### src/rtl/mips_pkg.sv
// mips_pkg: shared widths, ALUCtl codes, forwarding selects and the ID/EX register layout.
package mips_pkg;
    localparam int XLEN  = 32;
    localparam int RADDR = 5;

    localparam logic [3:0] ALU_AND = 4'b0000;
    localparam logic [3:0] ALU_OR  = 4'b0001;
    localparam logic [3:0] ALU_ADD = 4'b0010;
    localparam logic [3:0] ALU_SUB = 4'b0011;
    localparam logic [3:0] ALU_SLT = 4'b0100;
    localparam logic [3:0] ALU_NOR = 4'b0101;
    localparam logic [3:0] ALU_SLL = 4'b0110;
    localparam logic [3:0] ALU_SRA = 4'b0111;
    localparam logic [3:0] ALU_SRL = 4'b1000;
    localparam logic [3:0] ALU_XOR = 4'b1001;

    localparam logic [1:0] FWD_REG = 2'b00;
    localparam logic [1:0] FWD_WB  = 2'b01;
    localparam logic [1:0] FWD_MEM = 2'b10;

    typedef struct packed {
        logic             valid;
        logic [3:0]       alu_ctl;
        logic [XLEN-1:0]  rs_data;
        logic [XLEN-1:0]  rt_data;
        logic [XLEN-1:0]  imm;
        logic             alu_src;
        logic [4:0]       shamt;
        logic [RADDR-1:0] rs;
        logic [RADDR-1:0] rt;
        logic [RADDR-1:0] dest;
        logic             reg_write;
        logic             mem_read;
    } idex_t;

    // Register 0 is hardwired, so a write to it is never a forwarding source.
    function automatic logic fwd_hit(logic we, logic [RADDR-1:0] dest, logic [RADDR-1:0] src);
        return we && dest != '0 && dest == src;
    endfunction
endpackage

### src/rtl/forward_unit.sv
// forward_unit: picks the bypass source for one operand, MEM before WB before register.
module forward_unit
    import mips_pkg::*;
(
    input  logic [RADDR-1:0] src,
    input  logic             mem_reg_write,
    input  logic [RADDR-1:0] mem_dest,
    input  logic             wb_reg_write,
    input  logic [RADDR-1:0] wb_dest,
    output logic [1:0]       sel
);
    assign sel = fwd_hit(mem_reg_write, mem_dest, src) ? FWD_MEM :
                 fwd_hit(wb_reg_write, wb_dest, src)   ? FWD_WB  : FWD_REG;
endmodule

### src/rtl/ex_operand_stage.sv
// ex_operand_stage: ID/EX register with capture-time WB bypass, EX operand forwarding
// and load-use stall generation.
module ex_operand_stage
    import mips_pkg::*;
(
    input  logic             clk,
    input  logic             rst_n,
    input  logic             id_valid,
    input  logic [3:0]       id_alu_ctl,
    input  logic [XLEN-1:0]  id_rs_data,
    input  logic [XLEN-1:0]  id_rt_data,
    input  logic [XLEN-1:0]  id_imm,
    input  logic             id_alu_src,
    input  logic [4:0]       id_shamt,
    input  logic [RADDR-1:0] id_rs,
    input  logic [RADDR-1:0] id_rt,
    input  logic             id_uses_rt,
    input  logic [RADDR-1:0] id_dest,
    input  logic             id_reg_write,
    input  logic             id_mem_read,
    input  logic             flush,
    input  logic             mem_reg_write,
    input  logic [RADDR-1:0] mem_dest,
    input  logic [XLEN-1:0]  mem_result,
    input  logic             wb_reg_write,
    input  logic [RADDR-1:0] wb_dest,
    input  logic [XLEN-1:0]  wb_result,
    output logic [3:0]       alu_ctl,
    output logic [XLEN-1:0]  alu_a,
    output logic [XLEN-1:0]  alu_b,
    output logic [4:0]       alu_shamt,
    output logic [XLEN-1:0]  ex_store_data,
    output logic [RADDR-1:0] ex_dest,
    output logic             ex_reg_write,
    output logic             ex_mem_read,
    output logic             ex_valid,
    output logic [1:0]       fwd_a_sel,
    output logic [1:0]       fwd_b_sel,
    output logic             stall
);
    idex_t           ex_q;
    logic            go;
    logic [XLEN-1:0] fwd_rs, fwd_rt;

    // A load in EX whose result the ID instruction needs: hold ID for one bubble.
    assign stall = ex_q.valid && ex_q.mem_read && ex_q.dest != '0 && id_valid && !flush &&
                   (ex_q.dest == id_rs || (id_uses_rt && ex_q.dest == id_rt));
    assign go    = id_valid && !flush && !stall;

    always_ff @(posedge clk or negedge rst_n) begin
        if (!rst_n)
            ex_q <= '0;
        else
            ex_q <= '{valid:     go,
                      alu_ctl:   id_alu_ctl,
                      rs_data:   fwd_hit(wb_reg_write, wb_dest, id_rs) ? wb_result : id_rs_data,
                      rt_data:   fwd_hit(wb_reg_write, wb_dest, id_rt) ? wb_result : id_rt_data,
                      imm:       id_imm,
                      alu_src:   id_alu_src,
                      shamt:     id_shamt,
                      rs:        id_rs,
                      rt:        id_rt,
                      dest:      id_dest,
                      reg_write: go && id_reg_write,
                      mem_read:  go && id_mem_read};
    end

    forward_unit u_fwd_a (
        .src(ex_q.rs), .mem_reg_write(mem_reg_write), .mem_dest(mem_dest),
        .wb_reg_write(wb_reg_write), .wb_dest(wb_dest), .sel(fwd_a_sel)
    );

    forward_unit u_fwd_b (
        .src(ex_q.rt), .mem_reg_write(mem_reg_write), .mem_dest(mem_dest),
        .wb_reg_write(wb_reg_write), .wb_dest(wb_dest), .sel(fwd_b_sel)
    );

    assign fwd_rs = fwd_a_sel == FWD_MEM ? mem_result : fwd_a_sel == FWD_WB ? wb_result : ex_q.rs_data;
    assign fwd_rt = fwd_b_sel == FWD_MEM ? mem_result : fwd_b_sel == FWD_WB ? wb_result : ex_q.rt_data;

    assign alu_ctl       = ex_q.alu_ctl;
    assign alu_shamt     = ex_q.shamt;
    assign alu_a         = fwd_rs;
    assign alu_b         = ex_q.alu_src ? ex_q.imm : fwd_rt;
    assign ex_store_data = fwd_rt;
    assign ex_dest       = ex_q.dest;
    assign ex_reg_write  = ex_q.reg_write;
    assign ex_mem_read   = ex_q.mem_read;
    assign ex_valid      = ex_q.valid;
endmodule

### config.mk
export PLATFORM = asap7
export DESIGN_NAME = ex_operand_stage
export DESIGN_NICKNAME = d
export VERILOG_FILES = /design/src/rtl/mips_pkg.sv /design/src/rtl/forward_unit.sv /design/src/rtl/ex_operand_stage.sv
export SDC_FILE = /design/constraint.sdc
export NUM_CORES = 1
export LEC_CHECK = 0
export BUFFER_PORTS_ARGS = -buffer_cell BUFx2_ASAP7_75t_R
export CAP_MARGIN = 25
export CELL_PAD_IN_SITES_DETAIL_PLACEMENT = 1
export CELL_PAD_IN_SITES_GLOBAL_PLACEMENT = 1
export CORE_MARGIN = 1.2
export CORE_UTILIZATION = 35
export CORNER = TC
export DETAILED_ROUTE_END_ITERATION = 10
export PLACE_DENSITY_LB_ADDON = 0.1
export SLEW_MARGIN = 20
export SYNTH_ARGS = -nofsm -noshare
export SYNTH_HDL_FRONTEND = slang
export SYNTH_HIERARCHICAL = 1
export SYNTH_MINIMUM_KEEP_SIZE = 0
export SYNTH_SLANG_ARGS = --single-unit
### constraint.sdc
# times in ps, capacitances in fF
create_clock -name clk -period 510 [get_ports clk]
set_input_delay 102 -clock clk [delete_from_list [all_inputs] [get_ports clk]]
set_output_delay 102 -clock clk [all_outputs]
set_load 1 [all_outputs]
---- Word level (Yosys, flattened, before mapping) ----
Cells that the tools add are included.
word-level totals
  register bits after elaboration ......... 124
  output and inout port bits .............. 118
  input bits .............................. 204
  word-level logic and storage cells ...... 59
cells by class
  multiplexer cells ....................... 11
  equal/unequal tests ..................... 12
  reductions and logical operators ........ 24
operators by type and width
  cell                                                                   number
  32-bit 2-to-1 mux                                                      7
  5-bit equality test                                                    8
  1-bit logical AND                                                      18
  5-bit nonzero test                                                     3
  2-bit by 1-bit equality test with 1-bit output, second input constant  2
  2-bit equality test, second input constant                             2
  2-bit 2-to-1 mux                                                       2
  1-bit logical NOT                                                      2
  1-bit 2-to-1 mux                                                       2
  1-bit logical OR                                                       1

---- Depth between registers and ports, before layout ----
  depth after elaboration ................. 9
  mapped depth ............................ 10
  mapped depth without buffers ............ 8

---- By module ----
The synthesis kept the hierarchy.
by module, submodules not included
  module            seq. area each (µm²)  area an instance (µm²)  cells an instance  instances
  ex_operand_stage  47.006                113.753                 784                1
  forward_unit      0.000                 2.741                   21                 2

---- Worst setup path after synthesis ----
No wires, ideal clock.
  path type ............................... input port to output port
  from .................................... input mem_dest[0]
  to ...................................... output alu_b[0]
  stages on the path ...................... 9
  buffers on the path ..................... 2
  arrival ................................. 346.0 ps
  path slack .............................. 62.0 ps
  required time ........................... 408.0 ps
  cell sequence ........................... XNOR2x1 > AND3x1 > AND5x2 > BUFx4f > BUFx3 > NAND2x1 > OA211x2 > AO31x2 > OA21x2
between the ends
  longest elaborated chain between the ends .. 8
  elaborated cells on any way between the ends .. 10
  those cells by class .................... 3 x eq/ne; 4 x mux; 3 x reduce/logical
RTL lines
  item                                            line                    text
  start: declaration                              ex_operand_stage.sv:23  input logic [RADDR-1:0] mem_dest,
  5-bit nonzero test                              mips_pkg.sv:38          return we && dest != '0 && dest == src;
  1-bit logical AND                               mips_pkg.sv:38
  1-bit logical AND (*)                           mips_pkg.sv:38
  2-bit 2-to-1 mux (*)                            forward_unit.sv:12      assign sel = fwd_hit(mem_reg_write, mem_dest, src) ? FWD_MEM :
  via fwd_b_sel[1]                                ex_operand_stage.sv:38  output logic [1:0] fwd_b_sel,
  2-bit by 1-bit equality test with 1-bit output  ex_operand_stage.sv:79  assign fwd_rt = fwd_b_sel == FWD_MEM ? mem_result : fwd_b_sel == FWD_WB ? wb_result : ex_q.rt_data;
  32-bit 2-to-1 mux                               ex_operand_stage.sv:79
  32-bit 2-to-1 mux (*)                           ex_operand_stage.sv:79
  via ex_store_data[0]                            ex_operand_stage.sv:32  output logic [XLEN-1:0] ex_store_data,
  32-bit 2-to-1 mux (*)                           ex_operand_stage.sv:84  assign alu_b = ex_q.alu_src ? ex_q.imm : fwd_rt;
  end: declaration                                ex_operand_stage.sv:30  output logic [XLEN-1:0] alu_b,
Mark *: on every way through the listed nets, which the timed path passes. The rest lies on a longest branch.

---- Worst setup path in the final report ----
  from .................................... register ex_q[8] (netlist name)
  to ...................................... output alu_b[28]
between the ends
  longest elaborated chain between the ends .. 8
  elaborated cells on any way between the ends .. 11
  those cells by class .................... 4 x eq/ne; 5 x mux; 2 x reduce/logical
RTL lines
  item                                            line                    text
  start: declaration                              ex_operand_stage.sv:41  idex_t ex_q;
  start signal: assignment                        ex_operand_stage.sv:54  ex_q <= '{valid: go,
  5-bit equality test                             mips_pkg.sv:38
  1-bit logical AND                               mips_pkg.sv:38
  1-bit 2-to-1 mux                                forward_unit.sv:13      fwd_hit(wb_reg_write, wb_dest, src) ? FWD_WB : FWD_REG;
  2-bit 2-to-1 mux (*)                            forward_unit.sv:12
  2-bit by 1-bit equality test with 1-bit output  ex_operand_stage.sv:79
  32-bit 2-to-1 mux                               ex_operand_stage.sv:79
  32-bit 2-to-1 mux (*)                           ex_operand_stage.sv:79
  32-bit 2-to-1 mux (*)                           ex_operand_stage.sv:84
Every way passes the cells marked *; elsewhere a longest branch is shown, timed or not.

==> results by stage <==
Outcome:
- The flow ran to the end, but the final reports show violations.
- The final reports fail on setup timing.

Routing:
- The total number of vias is 9840.
- The violation count after the first detailed-route iteration is 123.
- The detailed-route wire length is 3826 um.
- For this run, the detailed router's first-pass iteration total came to 4.
- In the routed layout, each cell is associated on average with a via count of 6.989.
- The count of nets left with antenna violations once routing finished came out at 0.
- Dividing the detail-routed wire length by the instance count gives 2.717 um.
- After detailed routing, the number of remaining DRC violations is 0.

Timing:
- In this run the tightest slew margin relative to its limit is 0.5223.
- Clock skew on the completed layout was measured at 3.903 ps.
- Setup repair after global routing could not meet its margin everywhere.
- The total count of max-transition violations in the final report is 0.
- The ratio of final minimum period to clock period is 1.033.
- The upper clock frequency limit is 1899 MHz.
- For the pin with the worst max-slew slack, the measured transition is 152.9 ps.
- The count of endpoints failing setup in the final report is 33.
- The final-report hold violation count came to 0.
- The post-route minimum period is 526.7 ps.
- Once routing completed, OpenROAD measured the worst setup slack at -16.71 ps.

Clocking:
- The cell at the root of the clock tree is BUFx4.
- Clock tree synthesis found a total of 124 sinks.
- TritonCTS created 17 clock buffers.
- The maximum clock insertion buffer count is 2.
- For the worst-skew pair, the clock arrives at the later sink with an insertion delay of 85 ps.
- The clock slew seen by the registers of the worst setup and hold paths is 15 ps.
- The clock tree from TritonCTS is done.
- In this run the number of H-tree levels came out at 4.
- For this design, the CTS-stage hold fixing added 0 buffers.

Critical path:
- The most critical setup path has its startpoint at ex_q[8].
- The worst setup path is captured at an output pin.
- The start of the worst register-to-register path is ex_dest[1].
- The worst register-to-register path ends at ex_mem_read.
- The arrival time of data at the critical path endpoint is 425 ps.
- The largest fanout on the critical path is 7.
- Data on the critical path is required at its endpoint by 408 ps.
- For the worst flop-to-flop path, the logic depth is 4.
- The worst setup path is launched from a flop.
- The startpoint-to-endpoint class of the critical path is flop to output pin.
- The setup check on the worst reg-to-reg path leaves a slack of 289 ps.

Finish:
- Leaving out fill and tap cells, the most frequent cell in the layout is BUFx2.
- The area growth from synthesis to layout is 35.90%.
- In the final layout, the share of cells above drive strength 1 is 0.5675.
- In the layout the commonest cells are BUFx2, NAND2x1, DFFASRHQNx1, TIEHIx1, BUFx3.
- The number of antenna diodes in the final layout is 0.
- The count of filler cells inserted in the layout is 2290.
- The final core area utilization is 0.4865.
- The number of nets in the layout is 1467.

Synth:
- The share of the yosys chip area belonging to registers is 0.3942.
- In the synthesized netlist the dominant register cell turns out to be DFFASRHQNx1.
- The mean area per synthesized cell is 0.1444 um2.
- The synthesized design spends more area on one cell type than any other, namely DFFASRHQNx1.
- The register bit total from synthesis is 124.
- The fraction of registers with async set or reset after synthesis is 1.000.
- The post-synthesis instance area is 119.2 um2.
- Counting every instance in the synthesized netlist gives 826.
- The top cell type's share of synthesized area is 0.3942.
- After synthesis, the cell types taking the most area are DFFASRHQNx1, NAND2x1, OA211x2, AO31x2, OA21x2.
- For this run, the number of Yosys warnings is 34.
- In this run, distinct cell masters in the synthesized netlist total 30.

Floorplan:
- The total area inside the core boundary comes to 333.1 um2.
- The initial cell density of the core is 0.3579.
- The height of the die is 20.86 um.
- 322 I/O pins were placed.
- After floorplanning, the core was divided into 67 placement rows.
- The floorplan step defined a die boundary enclosing 435.0 um2.
- The die span in x is 20.86 um.

GRT:
- The total grt overflow is 0.
- The global-route wire length before repair is 5481 um.
- The combined global-route utilization of all metal layers is 0.1043.
- Entering global routing, the biggest net connects 73 pins.
- The via count of the first global-routing pass is 9315.

Power:
- The design internal power is 0.0005475 W.
- The switching part of the total is 0.2863.
- Dividing total power by cell area gives a power density of 4735 nW/um2.
- The relative contribution of sequential cells to total power is 0.334.
- The largest voltage drop on the vdd net is 2.259 mV.
- The combinational fraction of design power is 0.259.
- The clock group share of total power is 0.407.
- The switching power summed over all nets is 0.0002197 W.
- In this run the static leakage power is 136.1 nW.

Place:
- The pre-CTS setup slack is 7.645 ps.
- The congestion estimate from routability-driven global placement came to 0.5509.
- The wire-length estimate of the detail-placed layout is 2741 um.
- During placement, the flow inserted port buffers numbering 321.

Job:
- The reported max-cap violation count is 0.

Worst hold path:
- The tightest min-delay check is of the primary input to async pin type.
[routing by layer]
| metal | routed length [um] | track usage |
|---|---|---|
| M7 | 0 | 0 |
| M6 | 0 | 0 |
| M2 | 1377 | 0.2177 |
| M4 | 415 | 0.04582 |
| M5 | 254 | 0.04673 |
| M3 | 1779 | 0.2033 |
[power groups by stage]
| stage | registers [W] | clock network [W] | logic, W |
|---|---|---|---|
| after floorplan | 0.000259 | 0 | 0.000110 |
| after global placement | 0.000260 | 0 | 0.000184 |
| after detailed placement | 0.000260 | 0 | 0.000185 |
| after CTS | 0.000256 | 0.000317 | 0.000190 |
| after global routing | 0.000257 | 0.000325 | 0.000209 |
| final | 0.000256 | 0.000312 | 0.000199 |
[state kept, by name (all words and copies together), names as in the netlist]
name	count
ex_q	107
alu_shamt	5
ex_dest	5
alu_ctl	4
ex_mem_read	1
ex_reg_write	1
ex_valid	1
[per-stage QoR]
stage / total power [W] / instances / hold slack, ps / setup TNS, ps / instance area, um2
final: 0.0007673 / 1408 / 11.42 / -435.5 / 162.0
after global routing: 0.0007909 / 1408 / 4.318 / -1297 / 162.0
after CTS: 0.0007628 / 1393 / 12.11 / -629.6 / 157.6
after detailed placement: 0.0004449 / 1352 / 107.5 / 0 / 149.1
after global placement: 0.0004434 / 1352 / 107.4 / 0 / 149.1
after floorplan: 0.0003689 / 949 / 80.84 / 0 / 124.6
[how the worst max path moves through the flow]
stage | cells past startpoint | slack, ps | endpoint
finish | 11 | -17 | alu_b[28]
global route | 11 | -34 | alu_b[28]
CTS | 11 | -21 | alu_b[21]
detailed placement | 10 | 8 | alu_b[16]
global placement | 10 | 8 | alu_b[27]
floorplan | 9 | 62 | alu_b[0]
[cells in the mapped netlist (3+ instances only)]
master       count
AO21x1          40
OR4x1            4
OA211x2         67
AO31x2          32
AND3x1          66
OR2x2           32
NOR2x1           4
BUFx3            3
XNOR2x2         20
BUFx6f          12
XNOR2x1          6
NAND2x1        165
AO21x2          60
INVx1           34
OA21x2          65
AND5x2           4
XOR2x2           9
BUFx2           60
DFFASRHQNx1    124
AND5x1           4
[cell type report]
| cell class | instances | area, um2 | area share |
|---|---|---|---|
| Clock buffer | 26 | 4.782 | 0.02951 |
| Clock inverter | 4 | 0.2916 | 0.001800 |
| Inverter | 35 | 1.852 | 0.01143 |
| Multi-Input combinational cell | 590 | 65.01 | 0.4012 |
| Sequential cell | 124 | 47.01 | 0.2901 |
| Tap cell | 134 | 3.907 | 0.02411 |
| Tie cell | 124 | 5.424 | 0.03347 |
| Timing Repair Buffer | 371 | 33.77 | 0.2084 |
[worst max-delay path, cell delays in order, from the launching register on]
cell	delay (ps)
DFFASRHQNx1	60
INVx2	15
XNOR2x1	23
AND3x1	28
AND5x2	41
BUFx6f	29
BUFx12f	22
NAND2x2	10
OA211x2	37
AO31x2	23
OA21x2	23
BUFx3	18
[timing repair]
action	in CTS	in global routing
gates cloned	6	4
setup endpoints to repair	93	96
pin swaps	15	25
setup buffers	5	10
resized for setup	60	99
[cell families after synthesis]
logic type | Yosys count | synth area share
flops | 124 | 0.3942
simple gates | 290 | 0.2246
compound gates | 265 | 0.2655
other cells | 1 | 0.0003668
xor+xnor | 35 | 0.04781
buf+inv | 111 | 0.06750
No activity file was read; power rests on OpenSTA's default activity.
